## src/rtl/tron_pkg.sv

```systemverilog
// Shared Tron types: game state codes, round/match winner codes and the start key.
package tron_pkg;

  typedef enum logic [2:0] {
    TITLE     = 3'd0,
    PLAY      = 3'd1,
    ROUND_END = 3'd2,
    COUNTDOWN = 3'd3,
    GAME_OVER = 3'd4
  } game_state_t;

  typedef logic [1:0] winner_t;

  localparam winner_t WIN_NONE = 2'b00;
  localparam winner_t WIN_RED  = 2'b01;
  localparam winner_t WIN_BLUE = 2'b10;
  localparam winner_t WIN_DRAW = 2'b11;

  localparam logic [7:0] START_KEY_ENTER = 8'h28;

  // Match winner by comparing final scores; equal scores are a draw.
  function automatic winner_t match_winner(input logic [1:0] red, input logic [1:0] blue);
    if (red > blue) return WIN_RED;
    if (blue > red) return WIN_BLUE;
    return WIN_DRAW;
  endfunction

endpackage

```

## src/rtl/frame_tick_sync.sv

```systemverilog
// Brings an asynchronous frame clock into the local domain and emits a
// registered one-cycle pulse per rising edge.
module frame_tick_sync (
  input  logic clk,
  input  logic rst_n,
  input  logic async_in,
  output logic tick
);

  logic meta_p0;
  logic sync_p1;
  logic prev_p2;

  always_ff @(posedge clk or negedge rst_n) begin
    if (!rst_n) begin
      meta_p0 <= 1'b0;
      sync_p1 <= 1'b0;
      prev_p2 <= 1'b0;
      tick    <= 1'b0;
    end else begin
      // p0/p1: two-flop synchronizer; p2 holds the previous synchronized level
      meta_p0 <= async_in;
      sync_p1 <= meta_p0;
      prev_p2 <= sync_p1;
      tick    <= sync_p1 & ~prev_p2;
    end
  end

endmodule

```

## src/rtl/game_state_ctrl.sv

```systemverilog
// Tron match sequencer: title, countdown, play, round-over and game-over
// screens, driven by frame ticks, the start key and per-round win flags.
module game_state_ctrl
  import tron_pkg::*;
#(
  parameter int         COUNTDOWN_FRAMES = 60,
  parameter int         ROUND_END_FRAMES = 120,
  parameter logic [1:0] WIN_SCORE        = 2'd3,
  parameter logic [7:0] START_KEY        = START_KEY_ENTER
) (
  input  logic       Clk,
  input  logic       Reset_n,
  input  logic       frame_clk,
  input  logic [7:0] keycode,
  input  logic       Red_W,
  input  logic       Blue_W,
  input  logic [1:0] score_red,
  input  logic [1:0] score_blue,
  output logic [2:0] Game_State,
  output logic       Reset_Score,
  output logic       Round_Reset,
  output logic [1:0] Countdown,
  output logic [1:0] Winner
);

  localparam int MAX_FRAMES = (COUNTDOWN_FRAMES > ROUND_END_FRAMES) ? COUNTDOWN_FRAMES
                                                                     : ROUND_END_FRAMES;
  localparam int FCNT_W = $clog2(MAX_FRAMES + 1);
  localparam logic [FCNT_W-1:0] CD_LAST = FCNT_W'(COUNTDOWN_FRAMES);
  localparam logic [FCNT_W-1:0] RE_LAST = FCNT_W'(ROUND_END_FRAMES);

  logic              frame_tick;
  logic              key_hit;
  logic              key_was_start_q;

  game_state_t       state_q, state_d;
  logic [FCNT_W-1:0] fcnt_q, fcnt_d;
  logic [1:0]        cd_q, cd_d;
  winner_t           winner_q, winner_d;
  logic              reset_score_q, reset_score_d;
  logic              round_reset_q, round_reset_d;

  frame_tick_sync u_frame_sync (
    .clk      (Clk),
    .rst_n    (Reset_n),
    .async_in (frame_clk),
    .tick     (frame_tick)
  );

  // A held key yields one hit: only the first cycle it matches counts.
  assign key_hit = (keycode == START_KEY) && !key_was_start_q;

  always_ff @(posedge Clk or negedge Reset_n) begin
    if (!Reset_n) begin
      state_q         <= TITLE;
      fcnt_q          <= '0;
      cd_q            <= 2'd0;
      winner_q        <= WIN_NONE;
      reset_score_q   <= 1'b1;
      round_reset_q   <= 1'b0;
      key_was_start_q <= 1'b0;
    end else begin
      state_q         <= state_d;
      fcnt_q          <= fcnt_d;
      cd_q            <= cd_d;
      winner_q        <= winner_d;
      reset_score_q   <= reset_score_d;
      round_reset_q   <= round_reset_d;
      key_was_start_q <= (keycode == START_KEY);
    end
  end

  always_comb begin
    state_d       = state_q;
    fcnt_d        = frame_tick ? fcnt_q + FCNT_W'(1) : fcnt_q;
    cd_d          = cd_q;
    winner_d      = winner_q;
    reset_score_d = 1'b0;
    round_reset_d = 1'b0;

    case (state_q)
      TITLE: begin
        winner_d = WIN_NONE;
        cd_d     = 2'd0;
        if (key_hit) begin
          state_d       = COUNTDOWN;
          cd_d          = 2'd3;
          reset_score_d = 1'b1;
          round_reset_d = 1'b1;
        end
      end
      COUNTDOWN: begin
        if (fcnt_q == CD_LAST) begin
          fcnt_d = '0;
          if (cd_q <= 2'd1) begin
            state_d = PLAY;
            cd_d    = 2'd0;
          end else begin
            cd_d = cd_q - 2'd1;
          end
        end
      end
      PLAY: begin
        // Both flags in one cycle encode as a draw (2'b11).
        if (Red_W || Blue_W) begin
          state_d  = ROUND_END;
          winner_d = {Blue_W, Red_W};
        end
      end
      ROUND_END: begin
        if (fcnt_q == RE_LAST) begin
          if (score_red >= WIN_SCORE || score_blue >= WIN_SCORE) begin
            state_d  = GAME_OVER;
            winner_d = match_winner(score_red, score_blue);
          end else begin
            state_d       = COUNTDOWN;
            cd_d          = 2'd3;
            winner_d      = WIN_NONE;
            round_reset_d = 1'b1;
          end
        end
      end
      GAME_OVER: begin
        if (key_hit) begin
          state_d  = TITLE;
          winner_d = WIN_NONE;
        end
      end
      default: begin
        state_d  = TITLE;
        cd_d     = 2'd0;
        winner_d = WIN_NONE;
      end
    endcase

    // Every state entry restarts frame counting and swallows a coincident tick.
    if (state_d != state_q) fcnt_d = '0;
  end

  assign Game_State  = state_q;
  assign Reset_Score = reset_score_q;
  assign Round_Reset = round_reset_q;
  assign Countdown   = cd_q;
  assign Winner      = winner_q;

endmodule

```

## config.mk

```make
export PLATFORM = asap7
export DESIGN_NAME = game_state_ctrl
export DESIGN_NICKNAME = d
export VERILOG_FILES = /design/src/rtl/tron_pkg.sv /design/src/rtl/frame_tick_sync.sv /design/src/rtl/game_state_ctrl.sv
export SDC_FILE = /design/constraint.sdc
export NUM_CORES = 1
export LEC_CHECK = 0
export ABC_AREA = 0
export BUFFER_PORTS_ARGS = -buffer_cell BUFx2_ASAP7_75t_R
export CAP_MARGIN = 40
export CORE_ASPECT_RATIO = 1.1
export CORE_MARGIN = 1.5
export CORE_UTILIZATION = 50
export CORNER = TC
export DETAILED_ROUTE_END_ITERATION = 6
export GPL_TIMING_DRIVEN = 0
export HOLD_SLACK_MARGIN = 8.0
export PLACE_DENSITY = 0.82
export SETUP_SLACK_MARGIN = 15.0
export SLEW_MARGIN = 5
export SYNTH_ARGS = -nofsm -noshare
export SYNTH_HDL_FRONTEND = slang
export SYNTH_SLANG_ARGS = --single-unit
```

## constraint.sdc

```tcl
# times in ps, capacitances in fF
create_clock -name Clk -period 266 [get_ports Clk]
set_clock_uncertainty 5 [all_clocks]
set_input_delay 53.2 -clock Clk [delete_from_list [all_inputs] [get_ports Clk]]
set_output_delay 53.2 -clock Clk [all_outputs]
set_load 0.5 [all_outputs]
```

==> results of run 1 <==
state kept, by name, summed over array words and instances, names as in the netlist:
register              cells
Countdown                 2
key_was_start_q           1
Reset_Score               1
Round_Reset               1
Game_State                3
fcnt_q                    7
u_frame_sync.sync_p1      1
u_frame_sync.tick         1
Winner                    2
u_frame_sync.meta_p0      1
u_frame_sync.prev_p2      1
how the worst min path moves through the flow:
stage,startpoint,end,slack [ps],depth (start not counted)
3_5_place_dp,u_frame_sync.meta_p0,u_frame_sync.sync_p1,44,1
2_1_floorplan,Reset_n,Reset_Score,22,0
3_3_place_gp,u_frame_sync.meta_p0,u_frame_sync.sync_p1,43,1
5_1_grt,Reset_n,Game_State[1],21,2
6_report,Reset_n,Game_State[1],20,2
4_1_cts,frame_clk,u_frame_sync.meta_p0,8,2
logic make-up (layout without fill, tap and decap cells):
family | after synthesis | count (layout) | synth area share [%]
and+or+nand+nor | 50 | 50 | 28.9
AOI/OAI and AO/OA | 26 | 26 | 16.9
DFF | 21 | 21 | 44.1
buffers and inverters | 18 | 72 | 5.41
xor gates and xnor gates | 5 | 5 | 4.44
other | 1 | 21 | 0.242
power by group through the flow:
stage | logic (mW) | clock network, mW | registers (mW)
6_report | 0.104 | 0.0566 | 0.103
4_1_cts | 0.0932 | 0.0572 | 0.102
3_5_place_dp | 0.0644 | 0 | 0.110
3_3_place_gp | 0.0625 | 0 | 0.109
2_1_floorplan | 0.0549 | 0 | 0.108
5_1_grt | 0.107 | 0.0592 | 0.103
synthesized netlist by cell type, types with 3 or more instances:
library cell / instances / area [µm²]
DFFASRHQNx1_ASAP7_75t_R: 21 / 7.96
OA21x2_ASAP7_75t_R: 6 / 0.612
AND2x2_ASAP7_75t_R: 6 / 0.525
AND3x1_ASAP7_75t_R: 8 / 0.700
OAI21x1_ASAP7_75t_R: 6 / 0.700
AND4x1_ASAP7_75t_R: 5 / 0.510
NAND2x1_ASAP7_75t_R: 5 / 0.437
INVx1_ASAP7_75t_R: 13 / 0.569
OR4x1_ASAP7_75t_R: 5 / 0.510
AO21x1_ASAP7_75t_R: 6 / 0.525
OR3x1_ASAP7_75t_R: 6 / 0.525
OR2x2_ASAP7_75t_R: 4 / 0.350
XOR2x2_ASAP7_75t_R: 3 / 0.481
area by class of cell:
cell class	instances	area share [%]
inverter	15	2.91
timing repair buffer	50	16.2
tie	21	3.67
buffer	3	1.75
tap	44	5.13
clock buffer	4	1.69
multi-input combinational	81	36.8
sequential	21	31.8
through the flow:
stage          total power [mW]  utilization (%)  TNS, ps  hold WS (ps)  worst slack (ps)
3_3_place_gp              0.172             65.5     -279          43.1             -51.9
2_1_floorplan             0.162                -     -100          21.5             -25.4
3_5_place_dp              0.174             65.5     -297          44.0             -53.7
6_report                  0.263             74.3     -207          20.0             -32.2
4_1_cts                   0.253             71.4     -178          8.27             -34.8
5_1_grt                   0.269             74.3     -282          20.5             -37.4
worst register-to-register path: cells and delay by family (launching register included):
family           cells  stage delay, ps
flip-flops           1              77
AO/OA/AOI/OAI        2              70
AND/OR/NAND/NOR      4             133
per-layer routing:
metal  part of all wire, %  track usage [%]  vias to the layer above  wire length (µm)
M7                       0                0                        -                 0
M6                       0                0                        0                 0
M5                     4.3             2.31                        0                17
M4                     9.6             2.13                       20                38
M3                      54             11.9                      105               214
M2                      32             10.8                      833               126
M1                       -                -                      556                 -
timing repair:
item,in CTS,in global routing
endpoints found under the setup margin,14,14
resized for setup,4,6
endpoints found under the hold margin,21,1
pin swaps,13,6
setup buffers,14,8
hold buffers,2,1
==> flow_results.org, run 1 <==
** Synth
- Sequential element share of the synthesized area :: 44.1%
- In the synthesized netlist the async set-or-reset flop fraction comes to 100%.
- Synthesized instance count :: 121
- Flops & latches, synth :: 21
- The mapped netlist covers 18.1 µm².
- Warning count from the yosys run :: 1
- Number of library cell types mapped by synthesis :: 32
- Mean cell area of the mapped netlist :: 0.149 µm²
- In the synthesized netlist the dominant register cell turns out to be DFFASRHQNx1_ASAP7_75t_R.

** Floorplanning
- The floorplan step set the die width to 8.73 µm.
- The die covers 81.2 µm².
- Once the floorplan was initialized, standard cells occupied 53.6% of the core.
- Row generation in the floorplan step produced 22 rows.
- Die Y-Extent :: 9.30 µm
- In this run the count of I/O pins placed on the die edge is 26.
- Core region area :: 33.7 µm²

** Finish
- Antenna diodes :: 0
- Post-layout instance count excluding filler cells :: 239
- After routing the design area is 25.0 µm².
- Area used by multi-input combinational logic :: 9.21 µm²
- Counting the fill cells in the layout gives 153.
- Sequential cell area :: 7.96 µm²
- Relative to the synthesized area, the layout overhead comes to 38.6%.
- For this run, the post-layout net count is 213.
- Proportion of layout cells with a drive suffix above 1 :: 47.7%
- Leaving out fill and tap cells, the most frequent cell in the layout is BUFx2_ASAP7_75t_R.
- The library cells used most frequently in the layout, excluding fill and tap cells, are BUFx2_ASAP7_75t_R (31), DFFASRHQNx1_ASAP7_75t_R (21), TIEHIx1_ASAP7_75t_R (21).

** Worst setup path
- STA puts the critical path data required time at 297 ps.
- Critical path startpoint :: fcnt_q[4]
- Total buffers and inverters traversed by the critical path :: 0
- The worst register-to-register path has a depth of 6.
- Family of cells with the greatest summed delay on the critical path :: simple AND/OR/NAND/NOR gates
- Crit. End Element :: flip-flop
- Reg2Reg Capture Point :: fcnt_q[6]
- Worst r2r src :: fcnt_q[4]
- CP dominant cell by count :: OA31x2_ASAP7_75t_R
- Crit path to :: fcnt_q[6]
- Data arrival, critical path :: 329 ps
- Delay of the slowest cell on the worst path :: 77 ps
- Slack of the worst reg-to-reg path :: -32 ps
- Type of element launching the critical path :: flip-flop
- The critical path runs through a total of 6 cells.
- CP Max Fanout :: 5
- The slowest stage of the critical path belongs to the cell DFFASRHQNx1_ASAP7_75t_R.
- CP Class :: reg -> reg
- Cell-by-cell trace of the critical path :: OR4x1, OR3x1, OA31x2, NAND2x2, OA31x2, AND4x2

** Run status
- Status :: finished, violations left
- Violated checks :: setup timing

** Clock tree
- Clock sink total :: 21
- TritonCTS buffer count :: 3
- CTS H-tree depth :: 1
- Clock-pin slew was measured on the worst setup and hold paths at 38 ps.
- Maximum clock path buffer count :: 2
- Later-pin clock latency in the skew report :: 49 ps
- CTS placed an instance of BUFx2_ASAP7_75t_R at the clock tree root.
- TritonCTS built the clock tree.

** Detailed routing
- The count of nets left with antenna violations once routing finished came out at 0.
- Before antenna repair, the detailed router went through 3 iterations.
- WL final :: 396 µm
- In the routed layout, each cell is associated on average with a via count of 6.33.
- Dividing the detail-routed wire length by the instance count gives 1.66 µm.
- DRC viols :: 0
- Via count :: 1514
- Iter 0 DRT Violations :: 30

** Global routing
- The total overflow left after global routing is 0.
- Global routing consumed, over all layers together, 5.60% of the routing resources.
- Largest net degree at the start of global routing :: 22
- The first global-routing pass estimated 599 µm of wire.
- Via count of the first global-routing pass :: 1361

** Power and ir drop
- Dividing total power by cell area gives a power density of 10500 nW/µm².
- The clock network is responsible for 21.5% of the overall power.
- Switching share of power :: 31.0%
- VDD sags by at most 10.8 mV.
- Switching pwr :: 81.5 µW
- Sequential share of power :: 38.9%
- For this design the static power due to leakage is 22.5 nW.
- Portion of total power attributed to combinational logic :: 39.6%
- Cell internal power was estimated by the tool at 182 µW.

** Timing
- For the finished layout, the period the worst path requires is 298 ps.
- The final-report hold violation count was 0.
- Transition time at the pin with the least slew margin :: 91.9 ps
- In the finished design, the share of the clock period the worst path needs comes to 112%.
- Worst-case setup margin in the final layout :: -32.2 ps
- Setup violations remaining at the end of the flow were counted as 10.
- Setup repair after global routing could not meet its margin everywhere.
- Derived from the worst setup path, the maximum achievable clock frequency is 3.35 GHz.
- In this run the tightest slew margin relative to its limit is 71.3%.
- The number of max-slew violations in the final report was 0.

** Place
- Port bufs :: 25
- HPWL after detailed placement :: 278 µm
- Once placement completed, the tool counted placed cells totaling 210.
- Final GP Congestion :: 0.503
- The placed instances occupy a cell area of 22.1 µm².

** Min path
- The min-delay analysis places its worst path in the category in -> async.

** Job
- MaxCap Viol Count :: 0
No activity file was read; power rests on OpenSTA's default activity.
==> inputs of run 2 (changes only) <==
Settings changed: CORE_UTILIZATION 50 to 52, CTS_BUF_LIST set to BUFx2_ASAP7_75t_R, PLACE_DENSITY 0.82 to 0.84.
==> run 2 against run 1 <==
Net effect:
- the flow still finishes with violations (setup timing)
- maximum frequency grew 2.7%
- register-to-register slack improved by 8 ps
- sequential cell count unchanged
- worst setup slack better by 7.8 ps
- worst hold slack lost 6.5 ps
- sequential power about the same
- die area shrank 2.6%
- final cell count is 1.7% higher
- critical path depth stayed put
- largest cell class unchanged
==> flow_results.org, run 2 (same netlist as run 1, synthesis figures left out) <==
** Global routing
- Total track usage :: 6.23% (was 5.60%)
- Via count of the first global-routing pass :: 1451 (was 1361)
- The maximum number of pins on one net before global-route repair came to 22 (unchanged).
- The global-route wire length before repair was 648 µm (was 599 µm).
- The residual overflow from global routing was 0 (unchanged).

** Timing
- Unrepaired setup endpoints after global routing :: true (unchanged)
- Worst-case setup margin in the final layout :: -24.5 ps (was -32.2 ps)
- The final count of negative-setup-slack endpoints is 11 (was 10).
- The final-report hold violation count came to 0 (unchanged).
- Summed negative setup slack over all endpoints :: -150 ps (was -207 ps)
- The pin slew with the least headroom to its limit is 93.6 ps (was 91.9 ps).
- Slew Viols, Final :: 0 (unchanged)
- Fmax :: 3.44 GHz (was 3.35 GHz)
- Remaining max-slew budget at the tightest pin :: 70.7% (was 71.3%)
- Share of the clock period used by the worst path :: 109% (was 112%)
- The time the worst path needs with I/O delays and setup came to 290 ps (was 298 ps).

** Clock tree
- The clock tree from TritonCTS is built (unchanged).
- The maximum level of the CTS H-tree was 1 (unchanged).
- Clock slew at the register clock pins of the worst setup and hold paths :: 35 ps (was 38 ps)
- The count of clock tree sinks came to 21 (unchanged).
- The root buffer selected by CTS is BUFx2_ASAP7_75t_R (unchanged).
- The clock latency on the worst-skew pair was 47 ps (was 49 ps).
- The number of buffers inserted during clock tree synthesis came to 3 (unchanged).
- The clock tree buffer depth is 2 (unchanged).

** Power and ir drop
- The leakage power total is 23.0 nW (was 22.5 nW).
- The worst vdd rail ir drop was 8.42 mV (was 10.8 mV).
- Pwr Density :: 9610 nW/µm² (was 10500 nW/µm²)
- The total power came to 241 µW (was 263 µW).

** Min path
- The kind of path behind the tightest hold check is in -> reg (was in -> async).
- The worst hold path begins at frame_clk.
- For hold timing, the worst endpoint is u_frame_sync.meta_p0.
- Number of cells on the worst hold path :: 2

** Run status
- Status: finished, violations left (unchanged).
- Violated checks :: setup timing (unchanged)

** Place
- The half-perimeter wire length after detailed placement was 281 µm (was 278 µm).
- The weighted congestion at the end of routability-driven global placement is 0.520 (was 0.503).
- Minimum setup slack after placement :: -51.6 ps (was -53.7 ps)
- The placed instance area is 22.1 µm² (unchanged).
- The number of buffers added on ports was 25 (unchanged).

** Detailed routing
- The post-detailed-route via-to-cell ratio came to 6.08 (was 6.33).
- The first-pass iteration count of the detailed router was 2 (was 3).
- The number of remaining DRC errors came to 0 (unchanged).
- Iter 0 DRT Violations :: 26 (was 30)
- Number of antenna-violating nets in the routed design :: 0 (unchanged)
- Via count :: 1478 (was 1514)
- WL final :: 409 µm (was 396 µm)
- The routed length per placed instance came to 1.68 µm (was 1.66 µm).

** Floorplanning
- The number of rows in the core area was 22 (unchanged).
- Top-level I/O count :: 26 (unchanged)
- The die footprint came to 79.1 µm² (was 81.2 µm²).
- Die Y-Extent :: 9.18 µm (was 9.30 µm)
- Initial Util :: 54.6% (was 53.6%)
- The core area came to 33.0 µm² (was 33.7 µm²).
- The horizontal extent of the die came to 8.62 µm (was 8.73 µm).

** Finish
- Largest reg by FF count :: fcnt_q (unchanged)
- Sequential cell area :: 7.96 µm² (unchanged)
- The combined area of the multi-input logic cells came to 9.10 µm² (was 9.21 µm²).
- The layout net count came to 217 (was 213).
- The layout overhead on the synthesized area came to 38.9% (was 38.6%).
- The number of flip-flops in the largest register was 7 (unchanged).
- The final core utilization came to 75.9% (was 74.3%).
- The most common cell after layout, fill and taps aside is BUFx2_ASAP7_75t_R (unchanged).
- Most frequent cells in the layout: BUFx2_ASAP7_75t_R (31), BUFx3_ASAP7_75t_R (27), DFFASRHQNx1_ASAP7_75t_R (21), TIEHIx1_ASAP7_75t_R (21), INVx1_ASAP7_75t_R (12) (was BUFx2_ASAP7_75t_R (31), DFFASRHQNx1_ASAP7_75t_R (21), TIEHIx1_ASAP7_75t_R (21)).
- The count of filler cells inserted in the layout is 159 (was 153).
- Antenna diodes :: 0 (unchanged)
- Proportion of layout cells with a drive suffix above 1 :: 48.2% (was 47.7%)
- Final design area excluding fillers :: 25.1 µm² (was 25.0 µm²)

** Worst setup path
- The worst-case reg-to-reg path depth is 6 (unchanged).
- The endpoint type of the worst setup path is a flip-flop (unchanged).
- The startpoint of the worst-slack reg-to-reg timing path was fcnt_q[4] (unchanged).
- The category of the critical setup timing path is reg -> reg (unchanged).
- Family of cells with the greatest summed delay on the critical path :: simple AND/OR/NAND/NOR gates (unchanged)
- Data required time at the worst endpoint :: 291 ps (was 297 ps)
- Cell-by-cell trace of the critical path :: OR4x1, OR3x1, OA31x2, NAND2x2, OA31x2, AND5x2 (was OR4x1, OR3x1, OA31x2, NAND2x2, OA31x2, AND4x2)
- Critical-path top delay cell :: DFFASRHQNx1_ASAP7_75t_R (unchanged)
- Data arrival, critical path :: 316 ps (was 329 ps)
- Reg2Reg Capture Point :: fcnt_q[0] (was fcnt_q[6])
- CP dominant cell by count :: OA31x2_ASAP7_75t_R (unchanged)
- Delay of the slowest cell on the worst path :: 70 ps (was 77 ps)
- The maximum fanout along the worst path came to 5 (unchanged).
- The startpoint kind of the worst setup timing path is a flip-flop (unchanged).
- The setup slack on the worst flop-to-flop path is -24 ps (was -32 ps).
- The sum of buffers and inverters on the critical path came to 0 (unchanged).

** Job
- MaxCap Viol Count :: 0 (unchanged)
==> run 2: worst max path at each step <==
stage	from	to	depth (start not counted)
6_report	fcnt_q[4]	fcnt_q[0]	6
3_5_place_dp	keycode[6]	fcnt_q[6]	7
5_1_grt	fcnt_q[0]	fcnt_q[5]	6
2_1_floorplan	fcnt_q[3]	fcnt_q[6]	6
3_3_place_gp	keycode[6]	fcnt_q[6]	7
4_1_cts	fcnt_q[0]	fcnt_q[5]	6
==> run 2: cell type report <==
cell class | instances | area share [%]
clock buffer | 4 | 1.16
multi-input combinational | 81 | 36.3
tie | 21 | 3.66
tap | 44 | 5.12
buffer | 3 | 1.74
timing repair buffer | 54 | 17.3
inverter | 15 | 3.02
sequential | 21 | 31.7
==> run 2: worst register-to-register path, stage delays in order, from the launching register on <==
cell and delay, ps:
DFFASRHQNx1_ASAP7_75t_R 70, OR4x1_ASAP7_75t_R 41, OR3x1_ASAP7_75t_R 39, OA31x2_ASAP7_75t_R 34
NAND2x2_ASAP7_75t_R 15, OA31x2_ASAP7_75t_R 36, AND5x2_ASAP7_75t_R 35
==> run 2: stage by stage <==
step,std cells,hold WS [ps]
final,243,13.4
after global routing,243,10.0
after CTS,236,11.8
after detailed placement,210,42.8
after global placement,210,42.4
after floorplan,141,21.5
==> run 2: repair_timing <==
action,CTS,global route
gates resized for setup,5,3
hold endpoints to repair,4,0
pin swaps,16,14
hold buffers,2,0
setup endpoints to repair,14,12
setup buffers,20,7
==> run 2: metal layers <==
metal | routed length, µm | vias up | GRT usage (%)
M7 | 0 | - | 0
M6 | 0 | 0 | 0
M5 | 16 | 0 | 2.65
M4 | 49 | 16 | 2.79
M3 | 220 | 104 | 13.3
M2 | 122 | 794 | 11.5
M1 | - | 564 | -
==> run 2: report_power, final <==
part           internal (mW)  total (mW)  leakage (nW)  switching [mW]
registers             0.0885       0.101          3.41          0.0124
clock network         0.0154      0.0428         0.273          0.0274
logic                 0.0603      0.0971          19.3          0.0369
==> inputs of run 3 (changes only) <==
Settings changed: BUFFER_PORTS_ARGS -buffer_cell BUFx2_ASAP7_75t_R to not set, CORE_UTILIZATION 52 to 55, DONT_BUFFER_PORTS set to 1, PLACE_DENSITY 0.84 to 0.74.
==> run 3 against run 2 <==
Net effect:
- combinational power increased by 1%
- wire length decreased by 8.8%
- worst setup slack got worse by 0.12 ps
- critical path depth increased by 1
- the flow still finishes with violations (setup timing)
- sequential power about the same
- register-to-register slack about the same
- die area decreased by 3.6%
- worst hold slack got worse by 1.5 ps
- critical path type unchanged
- largest cell class unchanged
- cell area decreased by 6.6%
- sequential share of layout area increased by 2.2 points
- clock power about the same
==> flow_results.org, run 3 (same netlist as run 1, synthesis figures left out) <==
** Worst setup path
- CP Class :: reg -> reg (unchanged)
- The data arrival time of the critical path was 314 ps (was 316 ps).
- CP Max Fanout :: 5 (unchanged)
- The endpoint type of the worst setup path was a flip-flop (unchanged).
- Data required time at the worst endpoint :: 290 ps (was 291 ps)
- The startpoint kind of the worst setup timing path was a flip-flop (unchanged).

** Detailed routing
- DRC viols :: 0 (unchanged)
- Detailed-router iteration count before antenna repair :: 3 (was 2)
- Via-per-instance ratio :: 6.35 (was 6.08)
- Number of antenna-violating nets in the routed design :: 0 (unchanged)
- Iter 0 DRT Violations :: 60 (was 26)
- The number of vias in the routed layout was 1384 (was 1478).
- The routed length per placed instance was 1.71 µm (was 1.68 µm).
- The aggregate routed wire length was 373 µm (was 409 µm).

** Timing
- Clock period minus final worst setup slack :: 291 ps (was 290 ps)
- Hold Vio Cnt, Final :: 0 (unchanged)
- The final clock period utilization by the worst path was 109% (about the same).
- The fmax came to 3.44 GHz (about the same).
- The pin slew with the least headroom to its limit is 93.5 ps (was 93.6 ps).
- The final count of negative-setup-slack endpoints is 9 (was 11).
- Unrepaired setup endpoints after global routing :: true (unchanged)
- Remaining max-slew budget at the tightest pin :: 70.8% (was 70.7%)
- Final hold slack :: 11.9 ps (was 13.4 ps)
- The number of max-slew violations in the final report is 0 (unchanged).
- Worst-case setup margin in the final layout :: -24.6 ps (was -24.5 ps)

** Finish
- The count of antenna diodes in the layout is 0 (unchanged).
- Proportion of layout cells with a drive suffix above 1 :: 42.6% (was 48.2%)
- Largest reg by FF count :: fcnt_q (unchanged)
- Most frequent cells in the layout :: BUFx3_ASAP7_75t_R (25), DFFASRHQNx1_ASAP7_75t_R (21), TIEHIx1_ASAP7_75t_R (21) (was BUFx2_ASAP7_75t_R (31), BUFx3_ASAP7_75t_R (27), DFFASRHQNx1_ASAP7_75t_R (21), TIEHIx1_ASAP7_75t_R (21), INVx1_ASAP7_75t_R (12))
- The layout net count was 194 (was 217).
- Largest register FFs :: 7 (unchanged)
- The layout overhead on the synthesized area is 29.8% (was 38.9%).
- The most common cell after layout, fill and taps aside is BUFx3_ASAP7_75t_R (was BUFx2_ASAP7_75t_R).
- The count of filler cells inserted in the layout was 144 (was 159).

** Job
- The count of maximum capacitance violations was 0 (unchanged).

** Power and ir drop
- Switching share of power :: 31.5% (was 31.8%)
- Pwr Density :: 10300 nW/µm² (was 9610 nW/µm²)
- The leakage power total came to 21.1 nW (was 23.0 nW).
- The part of the total power dissipated in the clock network is 17.6% (was 17.8%).
- Sequential share of power :: 41.7% (was 41.9%)
- The net switching power of the design came to 76.0 µW (was 76.7 µW).
- The cell-internal power came to 165 µW (was 164 µW).
- Portion of total power attributed to combinational logic :: 40.8% (was 40.3%)
- Peak VDD IR :: 9.66 mV (was 8.42 mV)

** Global routing
- The global-route wire length before repair came to 605 µm (was 648 µm).
- Via count of the first global-routing pass :: 1273 (was 1451)
- Largest net degree at the start of global routing :: 22 (unchanged)
- The residual overflow from global routing is 0 (unchanged).
- Total track usage :: 6.08% (was 6.23%)

** Floorplanning
- DIE WIDTH :: 8.46 µm (was 8.62 µm)
- The die footprint is 76.2 µm² (was 79.1 µm²).
- The starting utilization of the core area came to 59.0% (was 54.6%).
- Top-level I/O count :: 26 (unchanged)
- Number of cell rows :: 21 (was 22)
- The height of the die came to 9.01 µm (was 9.18 µm).
- The core area is 30.6 µm² (was 33.0 µm²).

** Clock tree
- TritonCTS buffer count :: 3 (unchanged)
- The clock latency on the worst-skew pair came to 47 ps (about the same).
- The clock tree buffer depth is 2 (unchanged).
- The root buffer selected by CTS was BUFx2_ASAP7_75t_R (unchanged).
- The count of clock tree sinks came to 21 (unchanged).
- The maximum level of the CTS H-tree came to 1 (unchanged).
- The clock tree from TritonCTS was built (unchanged).
- The clock transition at the registers of the reported paths was 36 ps (was 35 ps).

** Place
- Minimum setup slack after placement :: -43.4 ps (was -51.6 ps)
- HPWL after detailed placement :: 256 µm (was 281 µm)
- Port bufs :: 0 (was 25)
- Final GP Congestion :: 0.498 (was 0.520)

** Run status
- Status :: finished, violations left (unchanged)
- Violated checks :: setup timing (unchanged)

** Min path
- The kind of path behind the tightest hold check is in -> reg (unchanged).
==> run 3: cell count changes in the layout (fill, tap and decap cells not counted) <==
cell / change
AND3x1_ASAP7_75t_R: -1
BUFx3_ASAP7_75t_R: -2
INVx3_ASAP7_75t_R: -2
AND3x2_ASAP7_75t_R: +1
INVx2_ASAP7_75t_R: +3
BUFx6f_ASAP7_75t_R: +2
BUFx2_ASAP7_75t_R: -23
INVx4_ASAP7_75t_R: -1
AO21x2_ASAP7_75t_R: +1
AO21x1_ASAP7_75t_R: -1
==> run 3: worst paths after layout <==
kind | start | to | slack, ps | cells past startpoint
worst max-delay path | Game_State[0] | fcnt_q[6] | -25 | 7
worst min-delay path | keycode[1] | key_was_start_q | 12 | 2
worst max register to register | Game_State[0] | fcnt_q[6] | -25 | 7
worst min register to register | u_frame_sync.meta_p0 | u_frame_sync.sync_p1 | 43 | 1
max in group asynchronous | Reset_n | Reset_Score | 181 | 2
min in group asynchronous | Reset_n | Winner[1] | 19 | 2
==> run 3: layout make-up <==
class / instances / area, µm² / area share [%]
clock buffer: 4 / 0.292 / 1.24
inverter: 15 / 0.700 / 2.99
buffer: 3 / 0.437 / 1.87
tap: 42 / 1.22 / 5.23
timing repair buffer: 31 / 2.77 / 11.8
tie: 21 / 0.919 / 3.92
multi-input combinational: 81 / 9.13 / 39.0
sequential: 21 / 7.96 / 34.0
==> run 3: metrics by stage <==
stage	utilization (%)	total power [mW]	instances	area (µm²)	setup TNS (ps)
after floorplan	-	0.162	141	19.0	-100
final	76.5	0.241	218	23.4	-133
after global placement	66.0	0.166	183	20.2	-174
after global routing	76.5	0.249	218	23.4	-178
after CTS	74.7	0.236	212	22.9	-119
after detailed placement	66.0	0.168	183	20.2	-200
==> run 3: critical path: stages (launching register included) <==
cell	delay, ps
DFFASRHQNx1_ASAP7_75t_R	68
BUFx6f_ASAP7_75t_R	25
BUFx6f_ASAP7_75t_R	18
OR3x1_ASAP7_75t_R	33
AOI22x1_ASAP7_75t_R	21
OA21x2_ASAP7_75t_R	28
OA31x2_ASAP7_75t_R	35
AND4x2_ASAP7_75t_R	37
==> run 3: power by group through the flow <==
| stage | Combinational [mW] | Clock (mW) | Sequential [mW] |
|---|---|---|---|
| after floorplan | 0.0549 | 0 | 0.108 |
| after global placement | 0.0566 | 0 | 0.109 |
| after detailed placement | 0.0579 | 0 | 0.110 |
| after CTS | 0.0926 | 0.0432 | 0.100 |
| after global routing | 0.102 | 0.0459 | 0.102 |
| final | 0.0983 | 0.0425 | 0.101 |
==> run 3: routing by layer <==
layer	wire, µm	global-route usage [%]	vias up
M1	-	-	518
M2	130	13.4	753
M3	190	12.7	97
M4	36	1.88	16
M5	15	1.68	0
M6	0	0	0
M7	0	0	-
==> run 3: timing repair <==
item	in CTS	in global routing
hold buffers	4	0
resized for setup	4	2
setup endpoints to repair	13	13
pin swaps	15	13
hold endpoints to repair	22	0
setup buffers	21	6
